==> config.mk <==
export PLATFORM = ihp-sg13g2
export DESIGN_NAME = mem_bus_arbiter_flat
export DESIGN_NICKNAME = d
export VERILOG_FILES = /design/src/rtl/mem_bus_arbiter_if.sv /design/src/rtl/mem_bus_arbiter.sv /design/src/flat_wrapper.sv
export SDC_FILE = /design/constraint.sdc
export NUM_CORES = 1
export LEC_CHECK = 0
export BUFFER_PORTS_ARGS = -buffer_cell sg13g2_buf_2
export CORE_UTILIZATION = 30
export CTS_CLUSTER_SIZE = 5
export DETAILED_ROUTE_END_ITERATION = 6
export GPL_ROUTABILITY_DRIVEN = 0
export SLEW_MARGIN = 20
export SYNTH_ARGS = -nofsm -noshare
export SYNTH_HDL_FRONTEND = slang
export SYNTH_SLANG_ARGS = --single-unit
==> constraint.sdc <==
create_clock -name clk -period 1.2 [get_ports clk]
set_input_delay 0.06 -clock clk [delete_from_list [all_inputs] [get_ports clk]]
set_output_delay 0.06 -clock clk [all_outputs]
set_load 0.02 [all_outputs]
==> src/rtl/mem_bus_arbiter_if.sv <==
// Shared bundle between the two bus masters, the arbiter and the RAM port.
// Handshake: a master holds i_mx_req until a cycle in which it also sees
// o_mx_gnt; that cycle (gnt && req at the rising edge) is one completed beat.
// A read beat returns o_mx_read_data with o_mx_rvalid high for exactly the
// following cycle.
interface mem_bus_arbiter_if;
    logic        i_m0_req;
    logic        i_m1_req;
    logic        i_m0_lock;
    logic        i_m1_lock;
    logic [31:0] i_m0_address;
    logic [31:0] i_m1_address;
    logic [31:0] i_m0_wr_data;
    logic [31:0] i_m1_wr_data;
    logic        i_m0_wr_enable;
    logic        i_m1_wr_enable;
    logic [2:0]  i_m0_write_length;
    logic [2:0]  i_m1_write_length;
    logic        o_m0_gnt;
    logic        o_m1_gnt;
    logic [31:0] o_m0_read_data;
    logic [31:0] o_m1_read_data;
    logic        o_m0_rvalid;
    logic        o_m1_rvalid;
    logic [31:0] o_mem_address;
    logic [31:0] o_mem_wr_data;
    logic        o_mem_wr_enable;
    logic [2:0]  o_mem_write_length;
    logic [31:0] i_mem_read_data;

    // Arbiter side: takes requests and RAM read data, drives grants and RAM.
    modport slave (
        input  i_m0_req, i_m1_req, i_m0_lock, i_m1_lock,
        input  i_m0_address, i_m1_address, i_m0_wr_data, i_m1_wr_data,
        input  i_m0_wr_enable, i_m1_wr_enable,
        input  i_m0_write_length, i_m1_write_length,
        input  i_mem_read_data,
        output o_m0_gnt, o_m1_gnt, o_m0_read_data, o_m1_read_data,
        output o_m0_rvalid, o_m1_rvalid,
        output o_mem_address, o_mem_wr_data, o_mem_wr_enable, o_mem_write_length
    );

    // Environment side: the masters plus the RAM read port.
    modport master (
        output i_m0_req, i_m1_req, i_m0_lock, i_m1_lock,
        output i_m0_address, i_m1_address, i_m0_wr_data, i_m1_wr_data,
        output i_m0_wr_enable, i_m1_wr_enable,
        output i_m0_write_length, i_m1_write_length,
        output i_mem_read_data,
        input  o_m0_gnt, o_m1_gnt, o_m0_read_data, o_m1_read_data,
        input  o_m0_rvalid, o_m1_rvalid,
        input  o_mem_address, o_mem_wr_data, o_mem_wr_enable, o_mem_write_length
    );
endinterface

==> src/rtl/mem_bus_arbiter.sv <==
// Two-master round-robin arbiter for the main-memory data bus with a bounded
// burst lock. Grants decode the registered owner state; the RAM-side signals
// are a combinational mux of the owner's request, forced to zero whenever no
// beat is in progress so a write can never leak out without gnt && req.
module mem_bus_arbiter #(
    parameter int unsigned MAX_BURST = 4
) (
    input  logic              clk,
    input  logic              i_reset_n,
    mem_bus_arbiter_if.slave  bus
);

    typedef enum logic [1:0] {
        ST_IDLE = 2'd0,
        ST_OWN0 = 2'd1,
        ST_OWN1 = 2'd2
    } state_t;

    localparam logic [4:0] MAX_BURST_W = 5'(MAX_BURST);

    state_t      state_q, state_d;
    logic        last_q, last_d;     // most recently served master
    logic [3:0]  beats_q, beats_d;   // beats completed in current ownership
    logic [31:0] m0_rdata_q, m0_rdata_d;
    logic [31:0] m1_rdata_q, m1_rdata_d;
    logic        m0_rvalid_q, m0_rvalid_d;
    logic        m1_rvalid_q, m1_rvalid_d;

    logic        m0_beat;
    logic        m1_beat;
    logic [3:0]  beats_inc;
    logic        burst_done;

    assign m0_beat = (state_q == ST_OWN0) && bus.i_m0_req;
    assign m1_beat = (state_q == ST_OWN1) && bus.i_m1_req;

    // Counter saturates so a long uncontended locked stream cannot wrap
    // and later hold the bus past the burst limit.
    assign beats_inc  = (beats_q == 4'hF) ? 4'hF : beats_q + 4'd1;
    assign burst_done = ({1'b0, beats_q} + 5'd1) >= MAX_BURST_W;

    assign bus.o_m0_gnt       = (state_q == ST_OWN0);
    assign bus.o_m1_gnt       = (state_q == ST_OWN1);
    assign bus.o_m0_read_data = m0_rdata_q;
    assign bus.o_m1_read_data = m1_rdata_q;
    assign bus.o_m0_rvalid    = m0_rvalid_q;
    assign bus.o_m1_rvalid    = m1_rvalid_q;

    // RAM-side mux: only the owner's active beat reaches the memory.
    always_comb begin
        bus.o_mem_address      = 32'd0;
        bus.o_mem_wr_data      = 32'd0;
        bus.o_mem_wr_enable    = 1'b0;
        bus.o_mem_write_length = 3'd0;
        if (m0_beat) begin
            bus.o_mem_address      = bus.i_m0_address;
            bus.o_mem_wr_data      = bus.i_m0_wr_data;
            bus.o_mem_wr_enable    = bus.i_m0_wr_enable;
            bus.o_mem_write_length = bus.i_m0_write_length;
        end else if (m1_beat) begin
            bus.o_mem_address      = bus.i_m1_address;
            bus.o_mem_wr_data      = bus.i_m1_wr_data;
            bus.o_mem_wr_enable    = bus.i_m1_wr_enable;
            bus.o_mem_write_length = bus.i_m1_write_length;
        end
    end

    // Ownership next-state: round-robin from IDLE, lock honoured up to the
    // burst limit, immediate handover when the owner withdraws.
    always_comb begin
        state_d = state_q;
        last_d  = last_q;
        beats_d = beats_q;
        case (state_q)
            ST_IDLE: begin
                beats_d = 4'd0;
                if (bus.i_m0_req && bus.i_m1_req) begin
                    state_d = last_q ? ST_OWN0 : ST_OWN1;
                end else if (bus.i_m0_req) begin
                    state_d = ST_OWN0;
                end else if (bus.i_m1_req) begin
                    state_d = ST_OWN1;
                end
            end
            ST_OWN0: begin
                if (bus.i_m0_req) begin
                    last_d = 1'b0;
                    if (bus.i_m1_req && (!bus.i_m0_lock || burst_done)) begin
                        state_d = ST_OWN1;
                        beats_d = 4'd0;
                    end else begin
                        beats_d = beats_inc;
                    end
                end else begin
                    beats_d = 4'd0;
                    state_d = bus.i_m1_req ? ST_OWN1 : ST_IDLE;
                end
            end
            ST_OWN1: begin
                if (bus.i_m1_req) begin
                    last_d = 1'b1;
                    if (bus.i_m0_req && (!bus.i_m1_lock || burst_done)) begin
                        state_d = ST_OWN0;
                        beats_d = 4'd0;
                    end else begin
                        beats_d = beats_inc;
                    end
                end else begin
                    beats_d = 4'd0;
                    state_d = bus.i_m0_req ? ST_OWN0 : ST_IDLE;
                end
            end
            default: begin
                state_d = ST_IDLE;
                beats_d = 4'd0;
            end
        endcase
    end

    // Read return: capture RAM data at the end of a read beat, strobe next cycle.
    always_comb begin
        m0_rdata_d  = m0_rdata_q;
        m1_rdata_d  = m1_rdata_q;
        m0_rvalid_d = m0_beat && !bus.i_m0_wr_enable;
        m1_rvalid_d = m1_beat && !bus.i_m1_wr_enable;
        if (m0_rvalid_d) begin
            m0_rdata_d = bus.i_mem_read_data;
        end
        if (m1_rvalid_d) begin
            m1_rdata_d = bus.i_mem_read_data;
        end
    end

    // State and read-return registers; reset drops any pending strobe.
    always_ff @(posedge clk or negedge i_reset_n) begin
        if (!i_reset_n) begin
            state_q     <= ST_IDLE;
            last_q      <= 1'b1;
            beats_q     <= 4'd0;
            m0_rdata_q  <= 32'd0;
            m1_rdata_q  <= 32'd0;
            m0_rvalid_q <= 1'b0;
            m1_rvalid_q <= 1'b0;
        end else begin
            state_q     <= state_d;
            last_q      <= last_d;
            beats_q     <= beats_d;
            m0_rdata_q  <= m0_rdata_d;
            m1_rdata_q  <= m1_rdata_d;
            m0_rvalid_q <= m0_rvalid_d;
            m1_rvalid_q <= m1_rvalid_d;
        end
    end

endmodule

==> src/flat_wrapper.sv <==
// flat-port wrapper written by rule: the top's interface ports become plain ports
module mem_bus_arbiter_flat 
#(
    parameter int unsigned MAX_BURST = 4
)
  (clk, i_reset_n, bus_i_m0_req, bus_i_m1_req, bus_i_m0_lock, bus_i_m1_lock, bus_i_m0_address, bus_i_m1_address, bus_i_m0_wr_data, bus_i_m1_wr_data, bus_i_m0_wr_enable, bus_i_m1_wr_enable, bus_i_m0_write_length, bus_i_m1_write_length, bus_i_mem_read_data, bus_o_m0_gnt, bus_o_m1_gnt, bus_o_m0_read_data, bus_o_m1_read_data, bus_o_m0_rvalid, bus_o_m1_rvalid, bus_o_mem_address, bus_o_mem_wr_data, bus_o_mem_wr_enable, bus_o_mem_write_length);
  mem_bus_arbiter_if bus_i ();
  input  logic clk;
  input  logic i_reset_n;
  input wire logic [$bits(bus_i.i_m0_req)-1:0] bus_i_m0_req;
  input wire logic [$bits(bus_i.i_m1_req)-1:0] bus_i_m1_req;
  input wire logic [$bits(bus_i.i_m0_lock)-1:0] bus_i_m0_lock;
  input wire logic [$bits(bus_i.i_m1_lock)-1:0] bus_i_m1_lock;
  input wire logic [$bits(bus_i.i_m0_address)-1:0] bus_i_m0_address;
  input wire logic [$bits(bus_i.i_m1_address)-1:0] bus_i_m1_address;
  input wire logic [$bits(bus_i.i_m0_wr_data)-1:0] bus_i_m0_wr_data;
  input wire logic [$bits(bus_i.i_m1_wr_data)-1:0] bus_i_m1_wr_data;
  input wire logic [$bits(bus_i.i_m0_wr_enable)-1:0] bus_i_m0_wr_enable;
  input wire logic [$bits(bus_i.i_m1_wr_enable)-1:0] bus_i_m1_wr_enable;
  input wire logic [$bits(bus_i.i_m0_write_length)-1:0] bus_i_m0_write_length;
  input wire logic [$bits(bus_i.i_m1_write_length)-1:0] bus_i_m1_write_length;
  input wire logic [$bits(bus_i.i_mem_read_data)-1:0] bus_i_mem_read_data;
  output wire logic [$bits(bus_i.o_m0_gnt)-1:0] bus_o_m0_gnt;
  output wire logic [$bits(bus_i.o_m1_gnt)-1:0] bus_o_m1_gnt;
  output wire logic [$bits(bus_i.o_m0_read_data)-1:0] bus_o_m0_read_data;
  output wire logic [$bits(bus_i.o_m1_read_data)-1:0] bus_o_m1_read_data;
  output wire logic [$bits(bus_i.o_m0_rvalid)-1:0] bus_o_m0_rvalid;
  output wire logic [$bits(bus_i.o_m1_rvalid)-1:0] bus_o_m1_rvalid;
  output wire logic [$bits(bus_i.o_mem_address)-1:0] bus_o_mem_address;
  output wire logic [$bits(bus_i.o_mem_wr_data)-1:0] bus_o_mem_wr_data;
  output wire logic [$bits(bus_i.o_mem_wr_enable)-1:0] bus_o_mem_wr_enable;
  output wire logic [$bits(bus_i.o_mem_write_length)-1:0] bus_o_mem_write_length;
  assign bus_i.i_m0_req = bus_i_m0_req;
  assign bus_i.i_m1_req = bus_i_m1_req;
  assign bus_i.i_m0_lock = bus_i_m0_lock;
  assign bus_i.i_m1_lock = bus_i_m1_lock;
  assign bus_i.i_m0_address = bus_i_m0_address;
  assign bus_i.i_m1_address = bus_i_m1_address;
  assign bus_i.i_m0_wr_data = bus_i_m0_wr_data;
  assign bus_i.i_m1_wr_data = bus_i_m1_wr_data;
  assign bus_i.i_m0_wr_enable = bus_i_m0_wr_enable;
  assign bus_i.i_m1_wr_enable = bus_i_m1_wr_enable;
  assign bus_i.i_m0_write_length = bus_i_m0_write_length;
  assign bus_i.i_m1_write_length = bus_i_m1_write_length;
  assign bus_i.i_mem_read_data = bus_i_mem_read_data;
  assign bus_o_m0_gnt = bus_i.o_m0_gnt;
  assign bus_o_m1_gnt = bus_i.o_m1_gnt;
  assign bus_o_m0_read_data = bus_i.o_m0_read_data;
  assign bus_o_m1_read_data = bus_i.o_m1_read_data;
  assign bus_o_m0_rvalid = bus_i.o_m0_rvalid;
  assign bus_o_m1_rvalid = bus_i.o_m1_rvalid;
  assign bus_o_mem_address = bus_i.o_mem_address;
  assign bus_o_mem_wr_data = bus_i.o_mem_wr_data;
  assign bus_o_mem_wr_enable = bus_i.o_mem_wr_enable;
  assign bus_o_mem_write_length = bus_i.o_mem_write_length;
  mem_bus_arbiter #(.MAX_BURST(MAX_BURST)) u_core (.clk(clk), .i_reset_n(i_reset_n), .bus(bus_i));
endmodule
==> results of run 1 <==
==> critical path: stages, from the launching register on <==
cell and delay [ns]:
dfrbpq_2 0.20, nor2b_2 0.11, and2_2 0.12, buf_8 0.09, buf_16 0.08, buf_8 0.07, a22oi_1 0.07, inv_1 0.10
buf_8 0.10
==> sequential cells by signal, indices dropped and copies added, names as in the netlist <==
register / flops
u_core.beats_q: 4
u_core.bus.o_m0_read_data: 32
u_core.bus.o_m0_rvalid: 1
u_core.bus.o_m1_read_data: 32
u_core.bus.o_m1_rvalid: 1
u_core.last_q: 1
u_core.state_q: 2
==> placed cells by master, fill, tap and decap left out, drive strengths merged, types with 2 or more instances in the layout <==
cell type,n
mux2,64
dlygate4sd3,33
nor2,4
a21oi,3
nor2b,6
dfrbpq,73
nor3,2
inv,81
a21o,2
o21ai,5
nand3,3
nand2,2
buf,397
and2,4
a22oi,70
==> synth_stat cells, types with 2 or more instances <==
master / instances / share of area (%)
nor2_1: 3 / 0.33
buf_2: 4 / 0.55
mux2_1: 64 / 18
a21oi_1: 3 / 0.42
nand3_1: 3 / 0.42
inv_1: 74 / 6.1
o21ai_1: 5 / 0.69
nor2b_2: 3 / 0.58
buf_1: 11 / 1.2
dfrbpq_1: 73 / 55
a22oi_1: 70 / 12
a21o_1: 2 / 0.39
nor3_1: 2 / 0.28
buf_8: 7 / 2.5
and2_1: 4 / 0.55
nor2b_1: 3 / 0.42
==> final timing paths <==
| path | slack (ns) | startpoint | cells after the start | endpoint |
|---|---|---|---|---|
| min in group asynchronous | 0.35 | i_reset_n | 2 | u_core.bus.o_m0_read_data[4]$_DFFE_PN0P_ |
| max reg2reg | 0.08 | u_core.state_q[1]$_DFFE_PN0P_ | 7 | u_core.bus.o_m1_read_data[2]$_DFFE_PN0P_ |
| min reg2reg | 0.31 | u_core.beats_q[3]$_DFF_PN0_ | 2 | u_core.beats_q[3]$_DFF_PN0_ |
| max in group asynchronous | 0.33 | i_reset_n | 4 | u_core.bus.o_m0_read_data[12]$_DFFE_PN0P_ |
| max | -0.10 | u_core.state_q[1]$_DFFE_PN0P_ | 8 | bus_o_mem_address[20] |
| min | 0.06 | bus_i_m1_req | 3 | u_core.state_q[0]$_DFFE_PN0P_ |
==> cells by family after synthesis <==
group | after synthesis
compound gates | 81
xor+xnor | 1
buf+inv | 97
flops | 73
mux | 64
simple gates | 24
==> final cells by class <==
class	count	area [um2]	area share, %
clock buffer	17	749	6.12
clock inverter	7	38.1	0.311
sequential	73	3580	29.2
inverter	74	421	3.44
timing repair buffer	413	5170	42.2
multi-input combinational	170	2280	18.6
==> timing repair <==
| item | in CTS | in global routing |
|---|---|---|
| gates resized for setup | 65 | 43 |
| hold buffers | 33 | 0 |
| setup buffers | 10 | 12 |
| endpoints found under the setup margin | 68 | 92 |
| pin swaps | 13 | 32 |
| endpoints found under the hold margin | 66 | 0 |
==> through the flow <==
| step | hold slack (ns) | area, um2 |
|---|---|---|
| 2_1_floorplan | 0.157 | 6550 |
| 3_3_place_gp | 0.257 | 9730 |
| 3_5_place_dp | 0.259 | 9730 |
| 4_1_cts | 0.00396 | 11700 |
| 5_1_grt | 0.0488 | 12200 |
| 6_report | 0.0586 | 12200 |
==> routing by layer <==
metal   vias to the layer above  GRT usage [%]  routed length [um]
Metal1                     2059              -                   -
Metal2                     2023           21.8               11500
Metal3                      216           18.1               14000
Metal4                        2          0.712                1540
Metal5                        -              0                  11
==> power groups by stage <==
stage          Sequential [uW]  Combinational (uW)  Clock (uW)
2_1_floorplan             5770                1530           0
3_3_place_gp              5250                3960           0
3_5_place_dp              5280                4030           0
4_1_cts                   5260                4550        2860
5_1_grt                   5350                5260        2980
6_report                  5260                4990        2820
==> results.cfg, run 1 <==
[outcome]
status = finished, violations left
violations = fanout limit, setup timing

[clocking]
cts_tree = done
root_buffer = buf_8
path_clk_slew_ns = 0.03
cts_max_path_buffers = 2
htree_num_levels = 4
clock-sinks = 73
insertion_delay_ns = 0.30
numCtsBuffers = 17

[routing]
antenna_left = 0
vias = 4300
totalWireLength_mm = 27.0
drt_iter0_markers = 377
vias_per_cell = 5.70
drt_pass1_iterations = 5
wl_per_cell_um = 35.9
drc = 0

[grt]
grt_max_degree = 17
antenna_found_initial = 0
grt_usage_pct = 10.1
grt_remaining_overflow = 0
grt_pass1_wl_mm = 36.4
grt_pass1_vias = 4540

[yosys]
synth-simple-area-share_pct = 3.49
synth_nets = 514
seq_area_frac_synth_pct = 54.6
yosys-mux-area-fraction_pct = 17.7
ys_warn_count = 1
synth_seq_cells = 73
synthFlopType = dfrbpq_1
synth_comb_area_leader = multiplexers
netlist_instances = 340
synth_cell_types = 25
avgSynthCellArea_um2 = 19.3
synth-xor-area-share_pct = 0.222
synth_area_mm2 = 0.00655
synth_compound_area_share_pct = 13.3

[pwr]
pwr-share-comb_pct = 38.2
leakagePower_uw = 0.718
power_density_mw_per_mm2 = 1070
seq_power_share_pct = 40.2
intPower_uw = 9470
p_sw_uw = 3600
switching_share_pct = 27.5
design_power_total_uw = 13100
pwr-share-clk_pct = 21.6
max-vdd-ir-drop_v = 0.00796

[timing]
fin_tns_setup_ns = -2.22
period_share_pct = 108
rsz0062_at_grt = yes
fin_crit_ns = 1.30
setup_ws_ns = -0.100
max_slew_margin_pct = 90.7
final_hold_viol_count = 0
finalSetupViolations = 53
slew_viol_final = 0
drv_fanout = 1
clock_skew_ns = 0.0169
fmax_ghz = 0.769
tightest_slew_ns = 0.234

[die]
nWellTaps = 0
io_pins = 310
core_area_mm2 = 0.0212
fp.dieW_um = 183
die_area_mm2 = 0.0334
rows = 38
initial_utilization_pct = 31.0
die_y_um = 183

[hold_path]
worstHoldPathType = input port to register

[final_layout]
fin_nets = 923
fill_cells = 998
drive_gt1_share_pct = 51.5
layout.cells.non_filler = 754
utilization_pct = 57.8
n_antenna_cell = 0
area_growth_pct = 86.8

[placement]
place_hpwl_mm = 20.7
placedCellCount = 682
port_buffers = 309
dp_slack_ns = 0.0638

[worst_setup_path]
crit_required_ns = 1.14
critPathKind = register to primary output
end_kind = primary output
crit_arrival_ns = 1.24
cp_max_fo = 8
cp-start-kind = register

[job]
maxCapViolCount = 0
Power figures use the tool's default switching activity.
==> inputs of run 2 (changes only) <==
--- a/config.mk
+++ b/config.mk
@@ -6,10 +6,11 @@
 export NUM_CORES = 1
 export LEC_CHECK = 0
 export BUFFER_PORTS_ARGS = -buffer_cell sg13g2_buf_2
-export CORE_UTILIZATION = 30
+export CORE_UTILIZATION = 42
 export CTS_CLUSTER_SIZE = 5
 export DETAILED_ROUTE_END_ITERATION = 6
 export GPL_ROUTABILITY_DRIVEN = 0
+export PLACE_DENSITY = 0.82
 export SLEW_MARGIN = 20
 export SYNTH_ARGS = -nofsm -noshare
 export SYNTH_HDL_FRONTEND = slang
==> run 2 against run 1 <==
The flow still finishes with violations (fanout limit, setup timing); total power fell by 4.9%; non-clock buffer count grew 20; register-to-register slack worse by 0.08 ns; maximum frequency fell by 9.0%; core utilization is 25 points higher; global-route usage increased by 4.6 points; final cell count rose by 2.7%; combinational power increased by 9.6%; worst setup slack worse by 0.13 ns; die area fell by 23%; wire length grew 17%; critical path type unchanged; largest power group is now combinational logic.
==> results.cfg, run 2 (synthesized netlist as in run 1, its figures left out) <==
[grt]
grt_max_degree = 17
grt_pass1_wl_mm = 40.2
grt_pass1_vias = 4643
grt_remaining_overflow = 0
antenna_found_initial = 0
grt_usage_pct = 14.7

[routing]
metal2Wirelength_mm = 13.8
dr_wl_metal3_mm = 14.6
drc = 0
totalWireLength_mm = 31.7
vias = 4741
vias_per_cell = 6.13
drt_pass1_iterations = 5
wl_metal4_mm = 3.07
antenna_left = 0
drt_iter0_markers = 435
wl_per_cell_um = 40.9

[worst_setup_path]
critPathTopFamily = buffers and inverters
crit_required_ns = 1.14
critPathMaxStageDelay_ns = 0.20
cp_max_fo = 7
path_cells = buf_4, nor2b_2, and2_2, buf_8, buf_16, a22oi_1, inv_1, buf_8
end_kind = primary output
crit_top_cell = buf_8
crit_arrival_ns = 1.37
cp-start-kind = register
critPathKind = register to primary output
critical_path.slowest_cell = and2_2
cp_num_buf_inv = 5

[pwr]
pwr-share-clk_pct = 13.5
leakagePower_uw = 0.349
max-vdd-ir-drop_v = 0.0217
power_density_mw_per_mm2 = 998
switching_share_pct = 29.6
intPower_uw = 8750
seq_power_share_pct = 42.5
pwr-share-comb_pct = 44.0
p_sw_uw = 3680

[final_layout]
final_common_cell = buf_2
n_antenna_cell = 0
fin_nets = 943
drive_gt1_share_pct = 52.3
layout_common_cells = 265 x buf_2, 100 x buf_8, 71 x dfrbpq_1, 70 x a22oi_1, 65 x inv_1
layout.cells.non_filler = 774
area_growth_pct = 90.1
utilization_pct = 82.8

[clocking]
root_buffer = buf_4
htree_num_levels = 4
cts_max_path_buffers = 2
path_clk_slew_ns = 0.03
cts_tree = done
numCtsBuffers = 17
clock-sinks = 73
insertion_delay_ns = 0.33

[timing]
period_share_pct = 119
drv_fanout = 1
fin_crit_ns = 1.43
finalSetupViolations = 68
setup_ws_ns = -0.229
fin_tns_setup_ns = -10.74
final_hold_viol_count = 0
rsz0062_at_grt = yes
hold_ws_ns = 0.0385
clock_skew_ns = 0.00355
slew_viol_final = 0
max_slew_margin_pct = 90.8
tightest_slew_ns = 0.231
fmax_ghz = 0.700

[die]
fp.dieW_um = 160
die_area_mm2 = 0.0256
nWellTaps = 0
die_y_um = 160
core_area_mm2 = 0.0150
initial_utilization_pct = 43.6
io_pins = 310
rows = 32

[outcome]
violations = fanout limit, setup timing
status = finished, violations left

[job]
maxCapViolCount = 0

[placement]
place_hpwl_mm = 20.5
port_buffers = 309
placedCellCount = 687

[hold_path]
worstHoldPathType = input port to register
run 2: cell types whose count changed in the layout (fill, tap and decap cells not counted), moves of 6 or more:
cell,before,now
buf_1,28,34
buf_16,24,10
buf_2,275,265
inv_1,71,65
inv_2,10,16
buf_8,64,100
run 2: area by class of cell:
class,instances,area (um2)
fillers,423,2580
flip-flops and latches,73,3580
inverters,74,432
clock buffers,17,392
repair buffers,433,5730
clock inverters,7,38.1
multi-input cells,170,2280
run 2: power groups by stage:
stage               registers, uW  logic (uW)  clock network (uW)
floorplan                    5770        1530                   0
global placement             5240        3850                   0
detailed placement           5280        3940                   0
CTS                          5260        4710                1700
global route                 5360        5700                1820
finish                       5280        5470                1680
run 2: final timing paths:
check / start / to / slack (ns) / depth (start not counted)
min reg2reg: u_core.bus.o_m0_read_data[10]$_DFFE_PN0P_ / u_core.bus.o_m0_read_data[10]$_DFFE_PN0P_ / 0.32 / 1
min in group asynchronous: i_reset_n / u_core.bus.o_m1_read_data[15]$_DFFE_PN0P_ / 0.31 / 2
max: u_core.state_q[1]$_DFFE_PN0P_ / bus_o_mem_address[6] / -0.23 / 8
max reg2reg: u_core.state_q[1]$_DFFE_PN0P_ / u_core.bus.o_m1_read_data[0]$_DFFE_PN0P_ / 0 / 7
max in group asynchronous: i_reset_n / u_core.state_q[1]$_DFFE_PN0P_ / 0.38 / 4
min: bus_i_m0_req / u_core.state_q[1]$_DFFE_PN0P_ / 0.04 / 4
run 2: metal layers:
| layer | part of all wire (%) | track usage, % | up-vias |
|---|---|---|---|
| Metal4 | 9.7 | 1.78 | 26 |
| Metal3 | 46 | 23.6 | 365 |
| Metal1 | - | - | 2097 |
| Metal5 | 0.67 | 0 | - |
| Metal2 | 44 | 35.0 | 2253 |
run 2: stage by stage:
stage / setup slack, ns / power, uW / cell area (um2)
3_5_place_dp: -0.0201 / 9220 / 9670
4_1_cts: -0.139 / 11700 / 11600
2_1_floorplan: 0.0701 / 7300 / 6550
3_3_place_gp: 0.0794 / 9100 / 9670
6_report: -0.229 / 12400 / 12500
5_1_grt: -0.288 / 12900 / 12500
run 2: timing repair:
action | 4_1_cts | 5_1_grt
hold buffers | 35 | 1
pin swaps | 33 | 40
setup buffers | 23 | 11
setup endpoints to repair | 68 | 133
resized for setup | 85 | 77
endpoints found under the hold margin | 67 | 1
run 2: worst reg2reg max path, delay by kind of cell, from the launching register on:
family	cells	stage delay [ns]
multiplexers	1	0.17
AND/OR/NAND/NOR	3	0.39
buffers and inverters	3	0.31
flip-flops	1	0.20
==> inputs of run 3 (changes only) <==
--- a/config.mk
+++ b/config.mk
@@ -6,11 +6,12 @@
 export NUM_CORES = 1
 export LEC_CHECK = 0
 export BUFFER_PORTS_ARGS = -buffer_cell sg13g2_buf_2
-export CORE_UTILIZATION = 42
+export CORE_UTILIZATION = 43
+export CTS_BUF_LIST = sg13g2_buf_8
 export CTS_CLUSTER_SIZE = 5
 export DETAILED_ROUTE_END_ITERATION = 6
 export GPL_ROUTABILITY_DRIVEN = 0
-export PLACE_DENSITY = 0.82
+export PLACE_DENSITY = 0.84
 export SLEW_MARGIN = 20
 export SYNTH_ARGS = -nofsm -noshare
 export SYNTH_HDL_FRONTEND = slang
==> run 3 against run 2 <==
The flow still finishes with violations (fanout limit, setup timing); maximum frequency increased by 15%; highest routed layer unchanged; flip-flop and latch count unchanged; largest cell class unchanged; total power shrank 5.3%; critical path type unchanged; final area decreased by 10%.
==> results.cfg, run 3 (synthesized netlist as in run 1, its figures left out) <==
[worst_setup_path]
critPathKind = register to primary output
crit_required_ns = 1.14
r2r-end = u_core.bus.o_m1_read_data[15]$_DFFE_PN0P_
worstSetupEndpoint = bus_o_mem_address[2]
r2r_start = u_core.state_q[1]$_DFFE_PN0P_
r2r_setup_slack_ns = 0.05
crit_arrival_ns = 1.18
cp-start-kind = register
crit_start = u_core.state_q[1]$_DFFE_PN0P_
r2r_cells = 6
end_kind = primary output
cp_max_fo = 5

[final_layout]
layout_common_cells = 282 x buf_2, 76 x buf_8, 75 x inv_1, 71 x dfrbpq_1, 70 x a22oi_1
fin_nets = 881
final_common_cell = buf_2
n_antenna_cell = 0
utilization_pct = 75.1
drive_gt1_share_pct = 53.5
stdcell_area_mm2 = 0.0112
area_growth_pct = 70.2

[routing]
drc = 0
dr_wl_metal3_mm = 13.0
metal2Wirelength_mm = 11.7
vias = 4229
wl_per_cell_um = 37.0
drt_iter0_markers = 359
wl_metal4_mm = 1.61
vias_per_cell = 5.94
antenna_left = 0
totalWireLength_mm = 26.3
drt_pass1_iterations = 5

[placement]
port_buffers = 309
dp_slack_ns = 0.0462
placed_cell_area_mm2 = 0.00961
place_hpwl_mm = 20.2

[timing]
hold_ws_ns = 0.0335
finalSetupViolations = 10
clock_skew_ns = 0.00223
fin_crit_ns = 1.24
fmax_ghz = 0.807
max_slew_margin_pct = 89.9
tightest_slew_ns = 0.254
period_share_pct = 103
drv_fanout = 1
rsz0062_at_grt = yes
slew_viol_final = 0
setup_ws_ns = -0.0388
fin_tns_setup_ns = -0.141
final_hold_viol_count = 0

[outcome]
violations = fanout limit, setup timing
status = finished, violations left

[die]
nWellTaps = 0
io_pins = 310
rows = 32
die_area_mm2 = 0.0251
core_area_mm2 = 0.0149
die_y_um = 158
fp.dieW_um = 158
initial_utilization_pct = 44.1

[pwr]
leakagePower_uw = 0.378
power_density_mw_per_mm2 = 1060
max-vdd-ir-drop_v = 0.0185

[grt]
antenna_found_initial = 0
grt_usage_pct = 12.5
grt_remaining_overflow = 0
grt_pass1_wl_mm = 34.2
grt_max_degree = 17
grt_pass1_vias = 4139

[clocking]
insertion_delay_ns = 0.22
root_buffer = buf_8
postCtsHoldBufs = 0
cts_tree = done
htree_num_levels = 4
path_clk_slew_ns = 0.03
clock-sinks = 73
cts_max_path_buffers = 2
numCtsBuffers = 17

[hold_path]
worstHoldPathType = input port to register

[job]
maxCapViolCount = 0
run 3: cell types whose count changed in the layout (fill, tap and decap cells not counted), moves of 4 or more:
cell           delta
buf_1            -12
buf_2            +17
inv_1            +10
buf_8            -24
buf_4             -4
inv_2            -10
dlygate4sd3_1    -36
run 3: worst min-delay path by stage:
stage | startpoint | end | slack [ns] | cells after the start
final | bus_i_mem_read_data[4] | u_core.bus.o_m0_read_data[4]$_DFFE_PN0P_ | 0.03 | 2
after global routing | bus_i_mem_read_data[6] | u_core.bus.o_m1_read_data[6]$_DFFE_PN0P_ | 0.02 | 2
after CTS | bus_i_mem_read_data[11] | u_core.bus.o_m0_read_data[11]$_DFFE_PN0P_ | 0.02 | 2
after detailed placement | bus_i_mem_read_data[4] | u_core.bus.o_m0_read_data[4]$_DFFE_PN0P_ | 0.26 | 2
after global placement | bus_i_mem_read_data[4] | u_core.bus.o_m1_read_data[4]$_DFFE_PN0P_ | 0.26 | 2
after floorplan | i_reset_n | u_core.beats_q[0]$_DFF_PN0_ | 0.16 | 0
run 3: routing by layer:
layer	up-vias	track usage [%]	share of wire, %
Metal1	1975	-	-
Metal2	1994	28.3	44
Metal3	254	22.1	50
Metal4	6	0.143	6.1
Metal5	-	0	0.095
run 3: critical path: stages (launching register included):
cell	delay (ns)
dfrbpq_2	0.19
nor2b_2	0.12
and2_2	0.18
buf_8	0.11
buf_16	0.07
a22oi_1	0.11
inv_1	0.09
buf_8	0.09
run 3: cell type report:
cell class,instances,area [um2]
Clock buffer,17,401
Clock inverter,7,38.1
Fill cell,534,3710
Inverter,74,414
Multi-Input combinational cell,170,2280
Sequential cell,73,3580
Timing Repair Buffer,371,4440
run 3: through the flow:
stage                     cells  power, uW
after CTS                   704      11100
after global placement      679       9050
after floorplan             340       7300
final                       712      11800
after global routing        712      12200
after detailed placement    679       9190
run 3: where the power goes:
| part | switching, uW | total, uW | internal [uW] |
|---|---|---|---|
| Sequential | 438 | 5270 | 4840 |
| Clock | 653 | 1700 | 1050 |
| Combinational | 2320 | 4800 | 2480 |
run 3: repair_timing:
item / 4_1_cts / 5_1_grt
setup endpoints to repair: 65 / 97
setup buffers: 1 / 8
pin swaps: 3 / 31
resized for setup: 42 / 75
